==> config.mk <==
export PLATFORM = ihp-sg13g2
export DESIGN_NAME = cache_switch_ctrl
export DESIGN_NICKNAME = d
export VERILOG_FILES = /design/src/rtl/cache_switch_pkg.sv /design/src/rtl/cache_switch_lru.sv /design/src/rtl/cache_switch_ctrl.sv
export SDC_FILE = /design/constraint.sdc
export NUM_CORES = 1
export LEC_CHECK = 0
export ABC_AREA = 1
export BUFFER_PORTS_ARGS = -buffer_cell sg13g2_buf_2
export CORE_MARGIN = 22
export CORE_UTILIZATION = 54
export DETAILED_ROUTE_END_ITERATION = 8
export GPL_TIMING_DRIVEN = 0
export PLACE_DENSITY = 0.76
export SLEW_MARGIN = 20
export SYNTH_ARGS = -nofsm -noshare
export SYNTH_HDL_FRONTEND = slang
export SYNTH_HIERARCHICAL = 1
export SYNTH_SLANG_ARGS = --single-unit
export TNS_END_PERCENT = 10
==> constraint.sdc <==
create_clock -name CLK -period 1.08 [get_ports CLK]
set_input_delay 0.324 -clock CLK [delete_from_list [all_inputs] [get_ports CLK]]
set_output_delay 0.324 -clock CLK [all_outputs]
set_load 0.05 [all_outputs]
==> src/rtl/cache_switch_pkg.sv <==
// Shared types and defaults for the cache context-switch scheduler.
// Optional feature macro used by this slice: CACHE_SWITCH_STATS_EN.
package cache_switch_pkg;

   localparam int DEF_NUM_BANKS = 4;
   localparam int DEF_PID_W     = 8;
   localparam int DEF_BANK_W    = $clog2(DEF_NUM_BANKS);
   localparam int STAT_W        = 16;

   typedef enum logic [1:0] {
      ST_IDLE,
      ST_LOOKUP,
      ST_FLUSH_WAIT,
      ST_COMMIT
   } state_t;

   // One bank-table entry; age 0 is the most recently used bank.
   typedef struct packed {
      logic                  valid;
      logic [DEF_PID_W-1:0]  pid;
      logic [DEF_BANK_W-1:0] age;
   } entry_t;

   // Saturating increment for the statistics counters.
   function automatic logic [STAT_W-1:0] sat_inc(input logic [STAT_W-1:0] v);
      return (&v) ? v : v + 1'b1;
   endfunction

endpackage

==> src/rtl/cache_switch_lru.sv <==
// Combinational LRU helper: age update towards a new MRU bank and victim
// selection (lowest invalid bank first, else the oldest bank).
module cache_switch_lru
   import cache_switch_pkg::*;
#(
   parameter  int NUM_BANKS = DEF_NUM_BANKS,
   localparam int BANK_W    = $clog2(NUM_BANKS)
) (
   input  logic [NUM_BANKS-1:0][BANK_W-1:0] age,
   input  logic [NUM_BANKS-1:0]             valid,
   input  logic [BANK_W-1:0]                mru_bank,
   output logic [NUM_BANKS-1:0][BANK_W-1:0] age_next,
   output logic [BANK_W-1:0]                victim,
   output logic                             victim_valid
);

   // Banks younger than the new MRU bank age by one; the MRU bank becomes 0.
   always_comb begin
      age_next = age;
      for (int i = 0; i < NUM_BANKS; i++) begin
         if (BANK_W'(i) == mru_bank)
            age_next[i] = '0;
         else if (age[i] < age[mru_bank])
            age_next[i] = age[i] + 1'b1;
      end
   end

   // Prefer a free bank so no write-back is needed; otherwise evict the LRU.
   always_comb begin
      logic found;
      found  = 1'b0;
      victim = '0;
      for (int i = 0; i < NUM_BANKS; i++) begin
         if (!valid[i] && !found) begin
            victim = BANK_W'(i);
            found  = 1'b1;
         end
      end
      if (!found) begin
         for (int i = 0; i < NUM_BANKS; i++) begin
            if (age[i] == BANK_W'(NUM_BANKS - 1))
               victim = BANK_W'(i);
         end
      end
      victim_valid = valid[victim];
   end

endmodule

==> src/rtl/cache_switch_ctrl.sv <==
// Context-switch scheduler: maps process IDs to cache banks, stalls the CPU
// during a switch and sequences a flush of an evicted bank.
// Optional macro CACHE_SWITCH_STATS_EN adds hit/miss statistics ports.
//
// state         | meaning
// --------------+-------------------------------------------------
// ST_IDLE       | waiting for sw_req; latch pid on accept
// ST_LOOKUP     | parallel tag compare, pick target bank
// ST_FLUSH_WAIT | flush_req held until the cache reports flush_done
// ST_COMMIT     | write table, move active_bank, pulse sw_ack
module cache_switch_ctrl
   import cache_switch_pkg::*;
#(
   parameter  int NUM_BANKS = DEF_NUM_BANKS,
   parameter  int PID_W     = DEF_PID_W,
   localparam int BANK_W    = $clog2(NUM_BANKS)
) (
   input  logic              CLK,
   input  logic              RESET,
   input  logic              sw_req,
   input  logic [PID_W-1:0]  sw_pid,
   output logic              sw_ack,
   output logic              cpu_stall,
   output logic [BANK_W-1:0] active_bank,
   output logic              flush_req,
   output logic [BANK_W-1:0] flush_bank,
`ifdef CACHE_SWITCH_STATS_EN
   output logic [STAT_W-1:0] stat_hits,
   output logic [STAT_W-1:0] stat_misses,
`endif
   input  logic              flush_done
);

   state_t                          state_q, state_d;
   logic [PID_W-1:0]                pid_q;
   logic [BANK_W-1:0]               tgt_q;
   entry_t                          tbl_q [NUM_BANKS];

   logic [NUM_BANKS-1:0][BANK_W-1:0] age_vec, age_next;
   logic [NUM_BANKS-1:0]             valid_vec, hit_vec;
   logic                             hit_any;
   logic [BANK_W-1:0]                hit_idx, victim, lookup_tgt;
   logic                             victim_valid;

   // Flatten the table for the compare and LRU logic.
   always_comb begin
      hit_idx = '0;
      for (int i = 0; i < NUM_BANKS; i++) begin
         age_vec[i]   = tbl_q[i].age;
         valid_vec[i] = tbl_q[i].valid;
         hit_vec[i]   = tbl_q[i].valid && (tbl_q[i].pid == pid_q);
         if (hit_vec[i])
            hit_idx = BANK_W'(i);
      end
      hit_any    = |hit_vec;
      lookup_tgt = hit_any ? hit_idx : victim;
   end

   // During LOOKUP the victim comes from current ages; during COMMIT the
   // age update is driven by the latched target.
   cache_switch_lru #(.NUM_BANKS(NUM_BANKS)) u_lru (
      .age          (age_vec),
      .valid        (valid_vec),
      .mru_bank     (tgt_q),
      .age_next     (age_next),
      .victim       (victim),
      .victim_valid (victim_valid)
   );

   // Next-state logic.
   always_comb begin
      state_d = state_q;
      case (state_q)
         ST_IDLE:       if (sw_req) state_d = ST_LOOKUP;
         ST_LOOKUP:     state_d = (hit_any || !victim_valid) ? ST_COMMIT : ST_FLUSH_WAIT;
         ST_FLUSH_WAIT: if (flush_done) state_d = ST_COMMIT;
         ST_COMMIT:     state_d = ST_IDLE;
         default:       state_d = ST_IDLE;
      endcase
   end

   // State register.
   always_ff @(posedge CLK or negedge RESET) begin
      if (!RESET) state_q <= ST_IDLE;
      else        state_q <= state_d;
   end

   // Registered control outputs and request latch.
   always_ff @(posedge CLK or negedge RESET) begin
      if (!RESET) begin
         pid_q       <= '0;
         tgt_q       <= '0;
         sw_ack      <= 1'b0;
         cpu_stall   <= 1'b0;
         flush_req   <= 1'b0;
         flush_bank  <= '0;
         active_bank <= '0;
      end else begin
         sw_ack <= 1'b0;
         case (state_q)
            ST_IDLE: begin
               if (sw_req) begin
                  pid_q     <= sw_pid;
                  cpu_stall <= 1'b1;
               end
            end
            ST_LOOKUP: begin
               tgt_q <= lookup_tgt;
               if (!hit_any && victim_valid) begin
                  flush_req  <= 1'b1;
                  flush_bank <= lookup_tgt;
               end
            end
            ST_FLUSH_WAIT: begin
               if (flush_done)
                  flush_req <= 1'b0;
            end
            ST_COMMIT: begin
               active_bank <= tgt_q;
               sw_ack      <= 1'b1;
               cpu_stall   <= 1'b0;
            end
            default: ;
         endcase
      end
   end

   // Bank table: install the new PID and refresh ages on commit.
   always_ff @(posedge CLK or negedge RESET) begin
      if (!RESET) begin
         for (int i = 0; i < NUM_BANKS; i++) begin
            tbl_q[i].valid <= 1'b0;
            tbl_q[i].pid   <= '0;
            tbl_q[i].age   <= BANK_W'(i);
         end
      end else if (state_q == ST_COMMIT) begin
         for (int i = 0; i < NUM_BANKS; i++) begin
            tbl_q[i].age <= age_next[i];
            if (BANK_W'(i) == tgt_q) begin
               tbl_q[i].valid <= 1'b1;
               tbl_q[i].pid   <= pid_q;
            end
         end
      end
   end

`ifdef CACHE_SWITCH_STATS_EN
   logic hit_q;

   // Remember whether LOOKUP hit so COMMIT knows which counter to bump.
   always_ff @(posedge CLK or negedge RESET) begin
      if (!RESET)                    hit_q <= 1'b0;
      else if (state_q == ST_LOOKUP) hit_q <= hit_any;
   end

   // Saturating hit/miss counters, one increment per commit.
   always_ff @(posedge CLK or negedge RESET) begin
      if (!RESET) begin
         stat_hits   <= '0;
         stat_misses <= '0;
      end else if (state_q == ST_COMMIT) begin
         if (hit_q) stat_hits   <= sat_inc(stat_hits);
         else       stat_misses <= sat_inc(stat_misses);
      end
   end
`endif

endmodule

==> impl_summary.log, run 1 <==
[metrics] capturing point of the worst reg2reg path: age_vec[0]
[metrics] multi-input logic area: 0.002604 mm2
[metrics] Max Fanout on Critical Path: 8
[metrics] drc violations: 0
[metrics] Worst setup SP type: flop
[metrics] PortBufs: 18
[metrics] wire length of the first global-routing pass: roughly 17000 um
[metrics] tap cells: 0
[metrics] unrepaired setup endpoints after global routing: yes
[metrics] detailed-route wire length per cell: about 24 um
[metrics] DR iter-0 viols: ~230
[metrics] worst clock skew: between 3 and 4 ps
[metrics] initial antenna violation count: 0
[metrics] die area: between 0.02 and 0.025 mm2
[metrics] Ports: 19
[metrics] Reg area: 0.003108 mm2
[metrics] weighted congestion reported at the end of routability-driven placement: 0.4969
[metrics] clock sink count: 63
[metrics] Critical Path AT: ~1400 ps
[metrics] slack of the worst reg-to-reg path: -50 ps
[metrics] power density over cell area: roughly 1600 mW/mm2
[metrics] crit-path max cell delay: 190 ps
[metrics] number of placement rows: 27
[metrics] number of pins exceeding their max-slew limit in the final report: 0
[metrics] Reg2Reg Launch Point: tgt_q[1]
[metrics] share of the clock period used by the worst path: 104.9%
[metrics] dpl hpwl: 7975 um
[metrics] via count of the first global-routing pass: between 2000 and 3000
[metrics] total of max-cap violations: 0
[metrics] pins over their fanout limit: 1
[metrics] final critical delay including setup and external delays: about 1100 ps
[metrics] leftover overflow at the end of global routing: 0
[metrics] end point of the worst hold path: pid_q[6]
[metrics] logic depth of the worst register-to-register path: 12
[metrics] root buffer cell: buf_4
[metrics] pin count of the biggest net entering global routing: 17
[metrics] total CTS buffers: 17
[metrics] crit path buf inv count: 3
[metrics] most frequent cell on the critical path: nor2_2
[metrics] Min-Delay Path Depth: 3
[metrics] number of storage elements in the synthesis netlist: between 60 and 70
[metrics] leakage: roughly 270 nW
[metrics] required time at the worst-slack endpoint: approximately 1300 ps
[metrics] core outline area: 0.01073 mm2
[metrics] maximum clock rate: about 900 MHz
[metrics] H-tree depth: 4
[metrics] run status: complete, but fails checks
[metrics] CP Class: flop to flop
[metrics] worst max-slew margin expressed relative to the limit: about 90%
[metrics] Yosys Warn Count: 4
[metrics] Slowest-stage cell, CP: dfrbpq_2
[metrics] violations in the final reports: max-fanout violations, negative setup slack
[metrics] average size of a mapped cell: about 15 um2
[metrics] hold buffer count at cts: 0
[metrics] clock latency on the worst-skew pair: 330 ps
[metrics] synthesized instance count: between 300 and 400
[metrics] syn_nets: around 400
[metrics] critical path's top delay family: simple AND/OR/NAND/NOR gates
[metrics] class of the tightest hold or removal check: primary input to flop
[metrics] Die Y-Extent: around 150 um
[metrics] antenna violation net count after detailed routing: 0
[metrics] area of the mapped netlist: roughly 0.006 mm2
[metrics] drt total wl: 11310 um
[metrics] fraction of layout instances using a drive strength above 1: between 20% and 30%
[metrics] Global Route Usage Sum: about 7%
[metrics] Least-Margin Pin Slew: between 200 and 250 ps
[metrics] cell total after placement: between 400 and 500
[metrics] Initial Util: 55.86%
[metrics] number of hold violations in the final report: 0
[metrics] non-filler cells, final: ~470
[metrics] routed vias: slightly below 3000
[metrics] # nets final: approximately 500
[metrics] post-layout util: between 60% and 70%
[metrics] crit path capture type: flop
[metrics] unique cell type count in the Yosys netlist: 27
[metrics] TritonCTS clock tree: built
[metrics] count of fill cells added during filler insertion: just over 500
[metrics] number of antenna repair diodes: 0
[metrics] Final WS setup: -52.47 ps
[metrics] routed via count divided by cell count: about 6.2
[metrics] leading cell type in the layout, fill and taps excluded: nand2_1
[metrics] # setup viols final: 15
[metrics] commonest non-fill, non-tap cells in the layout: nand2_1, dfrbpq_1, o21ai_1
[metrics] DR pass1 iterations: 4
[metrics] Hold Crit Start: sw_pid[6]
[metrics] Critical Path, Cell by Cell: buf_8, nand2_2, nor2b_2, nor2_2, nand3_1, buf_1, buf_1, nand2_1, nand2_1, nor2_2, nor2_2, mux2_1
[metrics] Seq/Total Area, Yosys: between 50% and 60%
[metrics] largest voltage drop on the vdd net: approximately 12 mV
[metrics] area growth from synthesis to final layout: 19.83%
[metrics] Clk pin slew, worst setup/hold paths: about 30 ps
[metrics] top_reg_cell synth: dfrbpq_1
[metrics] horizontal extent of the die: about 150 um
[metrics] Bufs on Longest Clock Path: 2
==> timing repair <==
item,in CTS,in global routing
setup endpoints to repair,48,50
pin swaps,6,18
setup buffers,12,17
gates resized for setup,34,22
==> metrics by stage <==
step | worst slack [ps] | hold slack, ps | power [mW] | area, um2 | setup TNS [ps]
after global placement | -276.8 | 278.9 | 8.554 | 6156 | -17300
after global routing | -137.1 | 133.0 | 11.99 | 7181 | -1922
after CTS | -43.45 | 150.3 | 10.91 | 6916 | -155.8
after floorplan | 23.82 | 267.9 | 7.825 | 5993 | 0
after detailed placement | -371.5 | 281.4 | 8.773 | 6309 | -11000
final | -52.47 | 171.3 | 11.39 | 7181 | -354.6
==> logic make-up (layout without fill, tap and decap cells) <==
logic type / count (synthesis) / after routing / share of synthesized area (%)
multiplexers: 4 / 4 / 1.211
AO/OA/AOI/OAI: 67 / 67 / 10.20
XOR/XNOR: 20 / 20 / 4.844
AND/OR/NAND/NOR: 188 / 188 / 26.34
buffers and inverters: 45 / 131 / 5.904
flip-flops: 63 / 63 / 51.50
==> Yosys cell counts (4+ instances only) <==
| master | number | area (um2) |
|---|---|---|
| a21oi_1 | 18 | 163.3 |
| buf_4 | 5 | 72.58 |
| dfrbpq_1 | 63 | 3086 |
| inv_1 | 27 | 147.0 |
| inv_4 | 4 | 43.55 |
| mux2_1 | 4 | 72.58 |
| nand2_1 | 88 | 638.7 |
| nand2_2 | 16 | 174.2 |
| nand2b_1 | 10 | 90.72 |
| nand3_1 | 18 | 163.3 |
| nor2_1 | 28 | 203.2 |
| nor2_2 | 14 | 152.4 |
| nor2b_1 | 4 | 36.29 |
| o21ai_1 | 47 | 426.4 |
| xnor2_1 | 16 | 232.2 |
| xor2_1 | 4 | 58.06 |
==> tightest hold or removal path, stage by stage <==
cell and delay [ps]:
buf_2 60, nor2_1 60, a21oi_1 30
==> per-layer routing <==
metal | up-vias | wire, um | track usage, %
Metal4 | 7 | 694 | 0.04224
Metal3 | 123 | 4835 | 10.97
Metal5 | - | 32 | 0
Metal2 | 1318 | 5746 | 17.99
Metal1 | 1465 | - | -
==> cell type report <==
class / count / share of cell area, %
clock inverters: 1 / 0.07580
repair buffers: 68 / 9.778
multi-input cells: 279 / 36.26
plain buffers: 9 / 1.617
clock buffers: 17 / 5.457
flip-flops and latches: 63 / 43.28
inverters: 36 / 3.537
==> registers in the layout, summed over array words and instances, names as in the netlist <==
signal and count:
tbl_q 36, sw_ack 1, flush_req 1, cpu_stall 1
flush_bank 2, state_q 2, pid_q 8, active_bank 2
age_vec 8, tgt_q 2
==> how the worst max path moves through the flow <==
stage	startpoint	endpoint	slack, ps	cells after the start
after floorplan	tgt_q[0]	age_vec[0]	20	11
after global placement	RESET	age_vec[0]	-280	1
after detailed placement	tgt_q[1]	age_vec[0]	-370	11
after CTS	pid_q[1]	flush_bank[1]	-40	12
after global routing	tgt_q[1]	age_vec[2]	-140	12
final	tgt_q[1]	age_vec[0]	-50	12
==> report_power, final <==
group	switching (mW)	total [mW]	internal, mW
sequential	0.595	5.28	4.68
clock	0.641	1.76	1.12
combinational	2.36	4.36	2.00
total	3.59	11.4	7.80
Power figures use the tool's default switching activity.
==> run 2: changes to the inputs <==
- CORE_MARGIN: 22 -> 24
- TNS_END_PERCENT: 10 -> 20
==> impl_summary.log, run 2 (synthesized netlist as in run 1, its figures left out) <==
[metrics] pin count of the biggest net entering global routing: 17
[metrics] setup TNS: -311.7 ps
[metrics] required time at the worst-slack endpoint: 1270 ps
[metrics] H-tree depth: 4
[metrics] total stage count of the critical path: 13
[metrics] total of max-cap violations: 0
[metrics] Worst setup SP type: flop
[metrics] Bufs on Longest Clock Path: 2
[metrics] capturing point of the worst reg2reg path: age_vec[2]
[metrics] largest register by flop count: tbl_q
[metrics] maximum clock rate: 866.5 MHz
[metrics] crit-path max cell delay: around 190 ps
[metrics] hold buffer count at cts: 0
[metrics] power density over cell area: about 1600 mW/mm2
[metrics] Max Fanout on Critical Path: 8
[metrics] total power draw: roughly 11 mW
[metrics] fraction of layout instances using a drive strength above 1: 28.07%
[metrics] number of antenna repair diodes: 0
[metrics] antenna violation net count after detailed routing: 0
[metrics] number of flip-flops under the largest register name: 36
[metrics] DR iter-0 viols: between 150 and 200
[metrics] via count of the first global-routing pass: approximately 2800
[metrics] die area: 0.02351 mm2
[metrics] crit path buf inv count: 5
[metrics] detailed-route wire length per cell: 23.04 um
[metrics] leading cell type in the layout, fill and taps excluded: nand2_1
[metrics] final hold slack: 168.2 ps
[metrics] core outline area: 0.01073 mm2
[metrics] Initial Util: 55.86%
[metrics] clock latency on the worst-skew pair: between 300 and 400 ps
[metrics] CP Class: flop to flop
[metrics] worst clock skew: 5.008 ps
[metrics] Critical Path AT: 1350 ps
[metrics] pins over their fanout limit: 1
[metrics] DR pass1 iterations: 4
[metrics] drt total wl: around 11000 um
[metrics] Critical Path Start: tgt_q[0]
[metrics] routed via count divided by cell count: 5.979
[metrics] leakage: ~280 nW
[metrics] total CTS buffers: 17
[metrics] crit path capture type: flop
[metrics] last element of the critical path: age_vec[2]
[metrics] cell total after placement: 427
[metrics] dpl hpwl: approximately 7800 um
[metrics] largest voltage drop on the vdd net: 31.24 mV
[metrics] number of pins exceeding their max-slew limit in the final report: 0
[metrics] routed vias: 2876
[metrics] number of hold violations in the final report: 0
[metrics] # setup viols final: 10
[metrics] final critical delay including setup and external delays: about 1200 ps
[metrics] Slowest-stage cell, CP: dfrbpq_2
[metrics] non-filler cells, final: between 400 and 500
[metrics] class of the tightest hold or removal check: primary input to flop
[metrics] drc violations: 0
[metrics] share of the clock period used by the worst path: 106.9%
[metrics] weighted congestion reported at the end of routability-driven placement: approximately 0.49
[metrics] logic depth of the worst register-to-register path: 13
[metrics] TritonCTS clock tree: built
[metrics] Die Y-Extent: between 150 and 200 um
[metrics] root buffer cell: buf_4
[metrics] Clk pin slew, worst setup/hold paths: approximately 30 ps
[metrics] critical path's top delay family: simple AND/OR/NAND/NOR gates
[metrics] number of placement rows: 27
[metrics] tap cells: 0
[metrics] Ports: 19
[metrics] commonest non-fill, non-tap cells in the layout: nand2_1, dfrbpq_1, o21ai_1, buf_1
[metrics] Global Route Usage Sum: between 6 and 7%
[metrics] Reg2Reg Launch Point: tgt_q[0]
[metrics] Final WS setup: -74.07 ps
[metrics] cell area after placement: roughly 0.0063 mm2
[metrics] area growth from synthesis to final layout: 20.68%
[metrics] initial antenna violation count: 0
[metrics] # nets final: about 490
[metrics] PortBufs: 18
[metrics] cell area after layout: around 0.0072 mm2
[metrics] worst max-slew margin expressed relative to the limit: roughly 90%
[metrics] violations in the final reports: max-fanout violations, negative setup slack
[metrics] horizontal extent of the die: between 150 and 200 um
[metrics] most frequent cell on the critical path: nor2_2
[metrics] Critical Path, Cell by Cell: buf_8, inv_4, nand2_2, inv_2, nand2_2, nand3_1, buf_4, buf_16, nor2_2, nor2b_2, nor2_2, nor2_2, o21ai_1
[metrics] Least-Margin Pin Slew: ~250 ps
[metrics] run status: complete, but fails checks
[metrics] slack of the worst reg-to-reg path: -70 ps
[metrics] wire length of the first global-routing pass: roughly 17000 um
[metrics] leftover overflow at the end of global routing: 0
[metrics] clock sink count: 63
[metrics] unrepaired setup endpoints after global routing: yes
==> run 2: changes by cell type in the layout (fill, tap and decap cells not counted), sizes merged <==
cell | before | now
buf | 94 | 102
==> run 2: how the worst min path moves through the flow <==
stage                         startpoint             end  slack, ps  cells past startpoint
final                          sw_pid[0]        pid_q[0]        170                      3
after global routing           sw_pid[3]        pid_q[3]        140                      3
after CTS                      sw_pid[0]        pid_q[0]        150                      3
after detailed placement  active_bank[1]  active_bank[1]        280                      2
after global placement    active_bank[1]  active_bank[1]        280                      2
after floorplan               age_vec[2]      age_vec[2]        270                      2
==> run 2: timing repair <==
item | CTS | global route
setup buffers | 15 | 22
hold endpoints to repair | 0 | 0
pin swaps | 15 | 24
resized for setup | 40 | 28
setup endpoints to repair | 51 | 49
==> run 2: routing by layer <==
metal	track usage, %	wire (um)
Metal2	16.08	5899
Metal3	10.74	4808
Metal4	0	366
Metal5	0	6
==> run 2: area by class of cell <==
type                            count  area [um2]
Sequential cell                    63        3110
Clock inverter                      1       5.443
Fill cell                         496        3496
Timing Repair Buffer               76       718.5
Multi-Input combinational cell    279        2635
Inverter                           36       254.0
Clock buffer                       17       391.9
Buffer                              9       117.9
==> run 2: tightest hold or removal path, delay by kind of cell <==
kind / cells / cell delay, ps
buffers and inverters: 1 / 60
AOI/OAI and AO/OA: 1 / 30
and+or+nand+nor: 1 / 60
==> run 2: where the power goes <==
part | internal, mW | switching [mW]
Clock | 1.12 | 0.639
Sequential | 4.69 | 0.586
Combinational | 1.96 | 2.37
Total | 7.77 | 3.60
==> run 2: stage by stage <==
step / setup slack [ps] / util, %
floorplan: 23.82 / -
finish: -74.07 / 67.41
global placement: -272.1 / 57.38
CTS: -46.49 / 65.28
global route: -154.1 / 67.41
detailed placement: -389.5 / 58.87
